**src/rtl/hmmm_muldiv.sv**
```systemverilog
// hmmm_muldiv: iterative signed multiply / divide / modulo unit for the Hmmm core.
// It works on operand magnitudes and resolves one bit per clock: shift-add for
// mul, restoring division for div/mod. Signs are applied in FIX.
// Results and flags for ops 2/3/4 match the combinational alu.
// Optional build macro HMMM_MULDIV_DIVZERO_EN adds the div_by_zero output.
//
//   state | meaning
//   IDLE  | waiting for start; latches operands, magnitudes and signs
//   CALC  | one shift-add / restoring-divide step per clock, WIDTH clocks
//   FIX   | sign correction; result/zero/carry written
//   DONE  | raises done for the next cycle and clears busy
module hmmm_muldiv #(
  parameter int WIDTH = 16,
  parameter int CNT_W = 5
) (
  input  logic             clk,
  input  logic             reset,
  input  logic             start,
  input  logic [2:0]       op,
  input  logic [WIDTH-1:0] tmp1,
  input  logic [WIDTH-1:0] tmp2,
  output logic             busy,
  output logic             done,
  output logic [WIDTH-1:0] result,
  output logic             zero,
  output logic             carry
`ifdef HMMM_MULDIV_DIVZERO_EN
  ,
  output logic             div_by_zero
`endif
);

  localparam int              PW     = 2 * WIDTH;
  localparam logic [2:0]      OP_MUL = 3'd2;
  localparam logic [2:0]      OP_DIV = 3'd3;
  localparam logic [2:0]      OP_MOD = 3'd4;
  localparam logic [PW-1:0]   HALF   = PW'(1) << (WIDTH - 1);
  localparam logic [CNT_W-1:0] LAST  = CNT_W'(WIDTH - 1);

  typedef enum logic [1:0] {IDLE, CALC, FIX, DONE} state_t;

  state_t state, state_nx;

  logic [2:0]       op_q;
  logic [WIDTH-1:0] mag_a, mag_b;
  logic             sign_a, sign_b;
  logic             div0_q;
  logic [CNT_W-1:0] cnt;
  // mul: {partial product high half, multiplier bits still to consume}
  // div: {partial remainder, dividend bits shifting out / quotient shifting in}
  logic [PW-1:0]    acc;

  // request decode on the live inputs
  logic             op_legal, div0_in, fast;
  logic [WIDTH-1:0] abs_a, abs_b;

  // iteration datapath
  logic [WIDTH:0]   mul_sum;
  logic [PW-1:0]    mul_next;
  logic [WIDTH:0]   div_shift;
  logic [WIDTH-1:0] div_diff;
  logic             div_ge;
  logic [PW-1:0]    div_next;

  // sign fix-up
  logic             neg;
  logic [WIDTH-1:0] prod_lo, quot_s, rem_s;
  logic             mul_ovf, div_ovf;
  logic [WIDTH-1:0] fix_res;
  logic             fix_carry;

  // Decode the request and form unsigned magnitudes (-2^(WIDTH-1) maps to 2^(WIDTH-1)).
  always_comb begin
    op_legal = (op == OP_MUL) || (op == OP_DIV) || (op == OP_MOD);
    div0_in  = ((op == OP_DIV) || (op == OP_MOD)) && (tmp2 == '0);
    fast     = !op_legal || div0_in;
    abs_a    = tmp1[WIDTH-1] ? (~tmp1 + 1'b1) : tmp1;
    abs_b    = tmp2[WIDTH-1] ? (~tmp2 + 1'b1) : tmp2;
  end

  // One multiply step and one restoring-divide step, selected later by op_q.
  always_comb begin
    mul_sum   = {1'b0, acc[PW-1:WIDTH]} + (acc[0] ? {1'b0, mag_a} : '0);
    mul_next  = {mul_sum, acc[WIDTH-1:1]};
    div_shift = {acc[PW-1:WIDTH], acc[WIDTH-1]};
    div_ge    = (div_shift >= {1'b0, mag_b});
    // when div_ge holds the difference is below mag_b, so WIDTH bits suffice
    div_diff  = div_shift[WIDTH-1:0] - mag_b;
    div_next  = div_ge ? {div_diff, acc[WIDTH-2:0], 1'b1}
                       : {div_shift[WIDTH-1:0], acc[WIDTH-2:0], 1'b0};
  end

  // Apply signs to the magnitude result and derive the carry flag.
  always_comb begin
    neg       = sign_a ^ sign_b;
    prod_lo   = neg ? (~acc[WIDTH-1:0] + 1'b1) : acc[WIDTH-1:0];
    // a negative product may reach -2^(WIDTH-1), a positive one only 2^(WIDTH-1)-1
    mul_ovf   = neg ? (acc > HALF) : (acc >= HALF);
    quot_s    = neg ? (~acc[WIDTH-1:0] + 1'b1) : acc[WIDTH-1:0];
    // quotient magnitude 2^(WIDTH-1) with positive sign only comes from MIN / -1
    div_ovf   = !neg && acc[WIDTH-1];
    rem_s     = sign_a ? (~acc[PW-1:WIDTH] + 1'b1) : acc[PW-1:WIDTH];
    fix_res   = '0;
    fix_carry = 1'b0;
    if (div0_q) begin
      fix_carry = 1'b1;
    end else begin
      case (op_q)
        OP_MUL: begin
          fix_res   = prod_lo;
          fix_carry = mul_ovf;
        end
        OP_DIV: begin
          fix_res   = quot_s;
          fix_carry = div_ovf;
        end
        OP_MOD: fix_res = rem_s;
        default: ;
      endcase
    end
  end

  // State register.
  always_ff @(posedge clk) begin
    if (reset) state <= IDLE;
    else       state <= state_nx;
  end

  // Next-state logic; illegal ops and zero divisors skip CALC.
  always_comb begin
    state_nx = state;
    case (state)
      IDLE:    if (start) state_nx = fast ? FIX : CALC;
      CALC:    if (cnt == LAST) state_nx = FIX;
      FIX:     state_nx = DONE;
      DONE:    state_nx = IDLE;
      default: state_nx = IDLE;
    endcase
  end

  // Operand latch, iteration registers and held outputs.
  always_ff @(posedge clk) begin
    if (reset) begin
      op_q        <= '0;
      mag_a       <= '0;
      mag_b       <= '0;
      sign_a      <= 1'b0;
      sign_b      <= 1'b0;
      div0_q      <= 1'b0;
      cnt         <= '0;
      acc         <= '0;
      busy        <= 1'b0;
      done        <= 1'b0;
      result      <= '0;
      zero        <= 1'b0;
      carry       <= 1'b0;
`ifdef HMMM_MULDIV_DIVZERO_EN
      div_by_zero <= 1'b0;
`endif
    end else begin
      done <= 1'b0;
      case (state)
        IDLE: begin
          if (start) begin
            op_q   <= op;
            mag_a  <= abs_a;
            mag_b  <= abs_b;
            sign_a <= tmp1[WIDTH-1];
            sign_b <= tmp2[WIDTH-1];
            div0_q <= div0_in;
            cnt    <= '0;
            acc    <= (op == OP_MUL) ? {{WIDTH{1'b0}}, abs_b} : {{WIDTH{1'b0}}, abs_a};
            busy   <= 1'b1;
          end
        end
        CALC: begin
          cnt <= cnt + 1'b1;
          acc <= (op_q == OP_MUL) ? mul_next : div_next;
        end
        FIX: begin
          result      <= fix_res;
          zero        <= (fix_res == '0);
          carry       <= fix_carry;
`ifdef HMMM_MULDIV_DIVZERO_EN
          div_by_zero <= div0_q;
`endif
        end
        DONE: begin
          done <= 1'b1;
          busy <= 1'b0;
        end
        default: ;
      endcase
    end
  end

endmodule

```
**config.mk**
```make
export PLATFORM = asap7
export DESIGN_NAME = hmmm_muldiv
export DESIGN_NICKNAME = d
export VERILOG_FILES = /design/src/rtl/hmmm_muldiv.sv
export SDC_FILE = /design/constraint.sdc
export NUM_CORES = 1
export LEC_CHECK = 0
export BUFFER_PORTS_ARGS = -buffer_cell BUFx3_ASAP7_75t_R
export CELL_PAD_IN_SITES_DETAIL_PLACEMENT = 2
export CELL_PAD_IN_SITES_GLOBAL_PLACEMENT = 2
export CORE_ASPECT_RATIO = 1.25
export CORE_MARGIN = 1.5
export CORE_UTILIZATION = 44
export CORNER = WC
export DETAILED_ROUTE_END_ITERATION = 7
export HOLD_SLACK_MARGIN = 2.0
export PLACE_DENSITY_LB_ADDON = 0.1
export SLEW_MARGIN = 20
export SYNTH_ARGS = -nofsm -noshare
export SYNTH_HDL_FRONTEND = slang
export SYNTH_SLANG_ARGS = --single-unit
```
**constraint.sdc**
```tcl
# times in ps, capacitances in fF
create_clock -name clk -period 2190 [get_ports clk]
set_clock_uncertainty 15 [all_clocks]
set_input_delay 657 -clock clk [delete_from_list [all_inputs] [get_ports clk]]
set_output_delay 657 -clock clk [all_outputs]
set_load 1 [all_outputs]
```
==> summary.txt, run 1 <==
Timing
  – Slew Limit Headroom: 0.280
  – Setup WS post-layout: 1111 ps
  – Setup_tns: 0 ps
  – Max Clk Rate: 0.927 GHz
  – Worst-Margin Slew: 230 ps
  – Slew Limit Fails: 0
  – Unrepaired setup endpoints after global routing: false
  – Final Hold Vio Count: 0
  – Setup violators final: 0
  – Fin crit period: between 1000 and 1500 ps
  – Period utilization: 0.493

Critical path
  – Crit path max-delay family: simple AND/OR/NAND/NOR gates
  – Type of origin of the critical path: primary input
  – Crit end category: flip-flop
  – CP cell instances: BUFx3 -> OR5x2 -> OR5x2 -> OR3x2 -> OR3x1 -> OA211x2 -> OR3x1 -> OA21x2 -> NOR2x2
  – WP buf/inv: 1
  – CP max stage delay: 101 ps
  – Slowest-stage cell, CP: OR5x2
  – Setup CP Type: primary input to flip-flop
  – WP data arrival: 1145 ps
  – Worst Path Max Fanout: 5
  – Required time of the critical path: 2256 ps

Clocking
  – Clock root buffer: BUFx4
  – Clock Latency Late Sink: 107 ps
  – H-tree Lvls: 3
  – CTS Buffer Depth: 2
  – CTS Sinks: 97
  – Resize count post-CTS: 0
  – CTS tree: built
  – Post-CTS Hold Fix Bufs: 0
  – Setup bufs post-CTS: 0
  – Clk slew on worst S/H paths: 53 ps
  – Total CTS buffers: 9

Routing
  – Post-route ant nets: 0
  – Routed len/inst: between 3 and 4 um
  – First-pass DRT Iterations: 4
  – DRC: 0
  – WL M3: 2100 um
  – Drt total wl: about 4000 um
  – Vias: 10.7k
  – M4 routed WL: 245 um
  – Routed length on M2: around 1600 um
  – Drt via density: approximately 8.3
  – Initial DRC count: 243

Floorplan
  – Die Footprint: 435 um2
  – Die Ht: 23.0 um
  – Rows: 73
  – # IOs: a little under 60
  – Core area: 314 um2
  – Initial Util: 0.447
  – Chip Width: 19.0 um

Pwr
  – Total power: 0.178 mW
  – Power density cells: 1260 mW/mm2
  – Maximum VDD drop: 0.000427 V
  – Static Leak: around 1800 nW

Cells and area
  – Finished Layout Cells: 1281
  – Fill cells: 2123
  – Syn-to-layout area delta: 1.16%
  – Ratio of cells with drive above 1 in the final layout: 0.414
  – Final net count: 1170
  – Antenna cells: 0

Synth
  – Top_reg_cell synth: DFFHQNx1
  – Post-synth design cell area: between 100 and 150 um2
  – Post-Syn Instances: 1200
  – Largest area contributor in the netlist: DFFHQNx1
  – Post-synth top area share: 0.202
  – Netlist cell types: 49
  – Post-synthesis sequential area ratio: 0.202
  – Post-synth ARST share: 0
  – Dominant cells by area after synthesis: DFFHQNx1, XNOR2x2, OA211x2
  – Synthesis-stage register bit count: 97
  – Syn Nets: 1240
  – Avg Inst Size Synth: 0.117 um2
  – YS warnings: 1

Placed design
  – Port buffer count: 57
  – Pre-CTS setup slack: 1001 ps
  – Final Wtd Congestion: 0.588
  – Hpwl dp: 3100 um
  – Dpl cells: around 1.3k

Job
  – Max Cap Viol: 0

Outcome
  – Outcome: completed

Global routing
  – Vias in the first global route: 9971
  – Congestion Overflow GR: 0
  – Maximum number of pins on one net before global-route repair: 60
  – GRT Total Usage: 0.109
  – First-pass GRT wire length: 5950 um

Hold path
  – Hold/Removal Path Class: flip-flop to flip-flop
synth_stat cells (26+ instances only):
master / count
AND2x2: 73
AND3x1: 41
AO21x1: 77
BUFx2: 132
DFFHQNx1: 97
INVx1: 90
NAND2x1: 98
NOR2x1: 27
OA211x2: 95
OA21x2: 46
OAI21x1: 29
OR2x2: 26
OR3x1: 64
XNOR2x2: 83
layer usage:
metal	vias up	part of all wire	global-route usage
M3	425	0.52	0.237
M5	0	0.0087	0.0134
M1	4032	-	-
M6	0	0	0
M7	-	0	0
M2	6210	0.41	0.249
M4	29	0.061	0.0252
worst paths after layout:
| path | start | end | slack, ps | cells after the start |
|---|---|---|---|---|
| worst max register to register | acc[0]$_SDFFE_PP0P_ | zero$_SDFFE_PP0P_ | 1414 | 9 |
| worst min register to register | result[0]$_SDFFE_PP0P_ | result[0]$_SDFFE_PP0P_ | 73 | 1 |
| worst max-delay path | tmp2[4] | acc[15]$_SDFFE_PP0P_ | 1111 | 9 |
| worst min-delay path | result[0]$_SDFFE_PP0P_ | result[0]$_SDFFE_PP0P_ | 73 | 1 |
power by group:
part / internal, mW / switching [mW] / total [mW]
registers: 0.0501 / 0.0101 / 0.0605
clock network: 0.0114 / 0.0177 / 0.0292
logic: 0.0440 / 0.0433 / 0.0888
total: 0.106 / 0.0712 / 0.178
cell type report:
type | instances | area, um2 | area share
multi-input cells | 856 | 95.8 | 0.676
flip-flops and latches | 97 | 28.3 | 0.200
repair buffers | 73 | 6.39 | 0.0450
well taps | 146 | 4.26 | 0.0300
inverters | 93 | 4.13 | 0.0291
clock inverters | 6 | 1.57 | 0.0111
clock buffers | 10 | 1.36 | 0.00956
kinds of logic (layout without fill, tap and decap cells):
logic type | count (synthesis) | after routing | share of synthesized area
AND/OR/NAND/NOR | 387 | 387 | 0.254
AO/OA/AOI/OAI | 361 | 361 | 0.307
buffers and inverters | 247 | 182 | 0.115
flip-flops | 97 | 97 | 0.202
XOR/XNOR | 96 | 96 | 0.110
adder cells (fa/ha/maj) | 12 | 12 | 0.0123
per-stage QoR:
| stage | util | area (um2) | hold slack [ps] |
|---|---|---|---|
| finish | 0.452 | 142 | 73.4 |
| global route | 0.452 | 142 | 77.3 |
| CTS | 0.452 | 142 | 72.6 |
| detailed placement | 0.442 | 139 | 71.1 |
| global placement | 0.441 | 138 | 71.6 |
| floorplan | - | 140 | 67.8 |
placed cells by master, fill, tap and decap left out, types with 18 or more instances in the layout:
cell type / netlist / final
NAND2x1: 98 / 98
DFFHQNx1: 97 / 96
OA211x2: 95 / 95
INVx1: 90 / 89
XNOR2x2: 83 / 83
AO21x1: 77 / 77
AND2x2: 73 / 73
OR3x1: 64 / 64
BUFx3: 13 / 58
OA21x2: 46 / 46
AND3x1: 41 / 41
OAI21x1: 29 / 29
NOR2x1: 27 / 27
OR2x2: 26 / 26
AOI21x1: 23 / 23
AO32x1: 23 / 23
AND4x1: 18 / 18
AOI211x1: 18 / 18
sequential cells by signal, indices dropped and copies added, names as in the netlist, 2 cells and up:
name / flops
acc: 32
cnt: 5
mag_a: 16
mag_b: 16
op_q: 3
result: 16
state: 2
No activity file was read; power rests on OpenSTA's default activity.
==> inputs of run 2 (changes only) <==
--- a/config.mk
+++ b/config.mk
@@ -10,7 +10,7 @@
 export CELL_PAD_IN_SITES_GLOBAL_PLACEMENT = 2
 export CORE_ASPECT_RATIO = 1.25
 export CORE_MARGIN = 1.5
-export CORE_UTILIZATION = 44
+export CORE_UTILIZATION = 41
 export CORNER = WC
 export DETAILED_ROUTE_END_ITERATION = 7
 export HOLD_SLACK_MARGIN = 2.0
==> constraint.sdc (replaced) <==
# times in ps, capacitances in fF
create_clock -name clk -period 1131 [get_ports clk]
set_clock_uncertainty 15 [all_clocks]
set_input_delay 339.3 -clock clk [delete_from_list [all_inputs] [get_ports clk]]
set_output_delay 339.3 -clock clk [all_outputs]
set_load 1 [all_outputs]
==> run 2 against run 1 <==
Setup slack got worse by 750 ps. Wire length increased by 0.15%. Cell count increased by 0.16%. Combinational power increased by 93%. Non-clock buffer count decreased by 2. Count of clock-buffer cells in the layout decreased by 1. Sequential power increased by 93%. Flip-flop and latch count unchanged. Critical endpoint is now acc[19]$_SDFFE_PP0P_.
==> summary.txt, run 2 (synthesized netlist as in run 1, its figures left out) <==
Critical path
  – Type of origin of the critical path: flip-flop
  – Worst Path Max Fanout: 17
  – Reg2Reg Depth: 10
  – WP data arrival: ~840 ps
  – Required time of the critical path: 1198 ps
  – Crit end category: flip-flop
  – Setup CP Type: flip-flop to flip-flop

Timing
  – Setup_tns: 0 ps
  – Final Hold Vio Count: 0
  – Slew Limit Fails: 0
  – Setup violators final: 0
  – Period utilization: 0.682
  – Max Clk Rate: 1.30 GHz
  – Slew Limit Headroom: 0.275
  – Unrepaired setup endpoints after global routing: false
  – Worst-Margin Slew: 232 ps
  – Fin crit period: between 700 and 800 ps

Cells and area
  – Max reg flops: 32
  – Syn-to-layout area delta: 0.302%
  – Reg area: 28.3 um2
  – Final Cell Area: roughly 140 um2
  – Final Util: 0.415
  – Biggest register: acc
  – Ratio of cells with drive above 1 in the final layout: 0.412
  – Fill cells: approximately 2.2k
  – Antenna cells: 0
  – Commonest non-fill, non-tap cell in the layout: NAND2x1
  – Final net count: ~1.2k
  – Multi-input gate area: roughly 96 um2
  – Most frequent cells in the layout: NAND2x1, DFFHQNx1, OA211x2, INVx1, XNOR2x2

Floorplan
  – Core area: 339 um2
  – Rows: 76
  – Initial Util: 0.413
  – Chip Width: 19.5 um
  – Die Ht: about 24 um
  – # IOs: slightly below 60
  – Die Footprint: 463 um2

Global routing
  – First-pass GRT wire length: 5940 um
  – Vias in the first global route: 9852
  – GRT Total Usage: 0.104
  – Congestion Overflow GR: 0
  – Maximum number of pins on one net before global-route repair: 60

Routing
  – Vias: 10.6k
  – DRC: 0
  – Initial DRC count: 297
  – Drt total wl: 4010 um
  – Routed len/inst: 3.13 um
  – M4 routed WL: 187 um
  – Drt via density: 8.24
  – Routed length on M2: around 1700 um
  – WL M3: approximately 2100 um
  – First-pass DRT Iterations: 4
  – Post-route ant nets: 0

Clocking
  – CTS Sinks: 97
  – CTS tree: built
  – Total CTS buffers: 9
  – Clock root buffer: BUFx4
  – Clk slew on worst S/H paths: roughly 50 ps
  – Post-CTS Hold Fix Bufs: 0
  – Resize count post-CTS: 0
  – CTS Buffer Depth: 2
  – Clock Latency Late Sink: 104 ps
  – H-tree Lvls: 3
  – Setup bufs post-CTS: 0

Pwr
  – Maximum VDD drop: ~0.00078 V
  – Total power: 0.332 mW
  – Static Leak: 1760 nW
  – Power density cells: 2360 mW/mm2

Placed design
  – Final Wtd Congestion: roughly 0.59
  – Hpwl dp: 3120 um
  – Placed Area: approximately 140 um2
  – Port buffer count: 57

Job
  – Max Cap Viol: 0

Outcome
  – Outcome: completed

Hold path
  – Hold/Removal Path Class: flip-flop to flip-flop
  – Hold-critical path depth: 1
run 2: changes by cell type in the layout (fill, tap and decap cells not counted), moves of 2 or more:
cell	before	now
BUFx2	10	7
BUFx4f	4	1
BUFx3	58	60
BUFx6f	0	2
INVx6	0	2
run 2: metrics by stage:
step / setup WS, ps / hold WS [ps] / std cells
finish: 359 / 70.8 / 1283
global route: 332 / 77.6 / 1283
CTS: 321 / 72.4 / 1281
detailed placement: 257 / 71.0 / 1267
global placement: 260 / 71.5 / 1267
floorplan: 303 / 67.8 / 1200
run 2: area by class of cell:
class / count / area share
timing repair buffer: 71 / 0.0447
inverter: 93 / 0.0293
clock buffer: 9 / 0.00653
sequential: 97 / 0.201
multi-input combinational: 856 / 0.681
tap: 152 / 0.0315
clock inverter: 5 / 0.00518
run 2: layer usage:
layer	global-route usage	vias up	part of all wire
M1	-	4025	-
M2	0.235	6171	0.42
M3	0.227	346	0.52
M4	0.0206	34	0.047
M5	0.0156	0	0.014
M6	0	0	0
M7	0	-	0
run 2: worst paths after layout:
kind	slack, ps	from	endpoint
min	71	result[0]$_SDFFE_PP0P_	result[0]$_SDFFE_PP0P_
max reg2reg	359	acc[20]$_SDFFE_PP0P_	acc[19]$_SDFFE_PP0P_
max	359	acc[20]$_SDFFE_PP0P_	acc[19]$_SDFFE_PP0P_
min reg2reg	71	result[0]$_SDFFE_PP0P_	result[0]$_SDFFE_PP0P_
run 2: power by group:
part           internal [mW]  switching [mW]  leakage, nW
sequential            0.0970          0.0193          264
combinational         0.0853          0.0843         1470
clock                 0.0137          0.0303         23.6
run 2: worst max-delay path: stages (launching register included):
cell and delay, ps:
DFFHQNx1 182, INVx1 93, AO22x1 58, AO32x1 61, OAI21x1 43, AO221x1 80
BUFx3 56, BUFx4f 41, AO21x1 36, XNOR2x1 34, OA211x2 45
==> inputs of run 3 (changes only) <==
==> constraint.sdc (replaced) <==
# times in ps, capacitances in fF
create_clock -name clk -period 720 [get_ports clk]
set_clock_uncertainty 15 [all_clocks]
set_input_delay 216 -clock clk [delete_from_list [all_inputs] [get_ports clk]]
set_output_delay 216 -clock clk [all_outputs]
set_load 1 [all_outputs]
==> run 3 against run 2 <==
Via count increased by 3.5%. Sequential power rose by 52%. Critical path depth shrank 1. Core utilization up 1.3 points. Wire length is 3.2% higher. Cell area is 3.1% higher. Global-route usage increased by 0.26 points.
==> summary.txt, run 3 (synthesized netlist as in run 1, its figures left out) <==
Timing
  – Period utilization: 0.915
  – Slew Limit Headroom: 0.284
  – Setup violators final: 0
  – Final Hold Vio Count: 0
  – Max Clk Rate: 1.52 GHz
  – Fin crit period: 659 ps
  – Worst-Margin Slew: approximately 230 ps
  – Setup_tns: 0 ps
  – Unrepaired setup endpoints after global routing: false
  – Setup WS post-layout: 61.1 ps
  – Slew Limit Fails: 0

Routing
  – Drt total wl: 4140 um
  – Initial DRC count: 234
  – Post-route ant nets: 0
  – DRC: 0
  – Drt via density: ~8.2
  – Routed len/inst: 3.11 um
  – Vias: 10.9k
  – First-pass DRT Iterations: 4

Cells and area
  – Final Cell Area: 145 um2
  – Syn-to-layout area delta: 3.40%
  – Final net count: between 1k and 1.5k
  – Final Util: 0.428
  – Reg area: between 20 and 30 um2
  – Max reg flops: 32
  – Fill cells: 2212
  – Biggest register: acc
  – Multi-input gate area: 95.8 um2
  – Most frequent cells in the layout: NAND2x1, DFFHQNx1, OA211x2, INVx1, XNOR2x2
  – Commonest non-fill, non-tap cell in the layout: NAND2x1
  – Ratio of cells with drive above 1 in the final layout: 0.435
  – Antenna cells: 0

Clocking
  – Clock Latency Late Sink: 107 ps
  – Post-CTS Hold Fix Bufs: 0
  – H-tree Lvls: 3
  – Total CTS buffers: 9
  – CTS Sinks: 97
  – CTS Buffer Depth: 2
  – Clock root buffer: BUFx4
  – CTS tree: built
  – Resize count post-CTS: 0
  – Setup bufs post-CTS: 0
  – Clk slew on worst S/H paths: 49 ps

Pwr
  – Clock power frac: 0.156
  – Flop pwr share: 0.329
  – Comb power frac: 0.515
  – Static Leak: ~1800 nW
  – Internal power: 0.324 mW
  – Maximum VDD drop: 0.00130 V
  – Sw Ratio: 0.399
  – Total power: approximately 0.54 mW
  – Switching Power: 0.216 mW
  – Power density cells: 3740 mW/mm2

Placed design
  – Pre-CTS setup slack: 6.37 ps
  – Final Wtd Congestion: 0.594
  – Hpwl dp: ~3300 um
  – Placed Area: 142 um2
  – Port buffer count: between 50 and 60

Global routing
  – Congestion Overflow GR: 0
  – GRT Total Usage: 0.106
  – First-pass GRT wire length: approximately 6000 um
  – Vias in the first global route: 10.0k
  – Maximum number of pins on one net before global-route repair: 37

Critical path
  – Crit end category: flip-flop
  – WP data arrival: 724 ps
  – Type of origin of the critical path: flip-flop
  – Crit path max-delay family: compound AO/OA/AOI/OAI gates
  – CP cell instances: INVx1 -> AO22x1 -> AO32x1 -> OAI21x1 -> AO221x1 -> BUFx2 -> AND3x1 -> AO221x1 -> AO32x1
  – Worst Path Max Fanout: 17
  – WP buf/inv: 2
  – Setup CP Type: flip-flop to flip-flop
  – Slowest-stage cell, CP: DFFHQNx1
  – Required time of the critical path: 785 ps
  – CP max stage delay: roughly 120 ps

Floorplan
  – Core area: about 340 um2
  – Die Footprint: 463 um2
  – Initial Util: 0.413
  – Chip Width: 19.5 um
  – # IOs: 58
  – Die Ht: 23.7 um
  – Rows: 76

Job
  – Max Cap Viol: 0

Outcome
  – Outcome: completed

Hold path
  – Hold/Removal Path Class: flip-flop to flip-flop
## run 3: cell types whose count changed in the layout (fill, tap and decap cells not counted), sizes merged
cell | previous run | this run
INV | 97 | 94
CKINVDC | 1 | 3
BUF | 80 | 128
## run 3: power groups by stage
stage	logic, mW	clock network (mW)	registers [mW]
after global routing	0.291	0.0894	0.180
after floorplan	0.256	0	0.172
final	0.279	0.0847	0.178
after CTS	0.279	0.0854	0.178
after detailed placement	0.279	0	0.183
after global placement	0.277	0	0.183
## run 3: path summary, 6_finish.rpt
check | startpoint | to | slack [ps] | cells after the start
max | acc[21]$_SDFFE_PP0P_ | acc[17]$_SDFFE_PP0P_ | 61 | 9
min reg2reg | result[0]$_SDFFE_PP0P_ | result[0]$_SDFFE_PP0P_ | 72 | 1
max reg2reg | acc[21]$_SDFFE_PP0P_ | acc[17]$_SDFFE_PP0P_ | 61 | 9
min | result[0]$_SDFFE_PP0P_ | result[0]$_SDFFE_PP0P_ | 72 | 1
## run 3: final cells by class
cell class              instances  area share
multi-input cells             856       0.661
flip-flops and latches         97       0.195
repair buffers                116      0.0666
well taps                     152      0.0306
inverters                      93      0.0285
clock buffers                  12      0.0104
clock inverters                 4     0.00774
## run 3: metal layers
metal	GRT usage	up-vias	wire length [um]
M7	0	-	0
M3	0.231	449	2130
M2	0.245	6342	1740
M5	0.0142	0	47
M6	0	0	0
M4	0.0195	39	218
M1	-	4117	-
## run 3: through the flow
stage | hold slack, ps | cells
6_report | 71.9 | 1330
3_3_place_gp | 72.3 | 1314
2_1_floorplan | 67.8 | 1200
3_5_place_dp | 72.8 | 1314
4_1_cts | 72.8 | 1330
5_1_grt | 77.6 | 1330
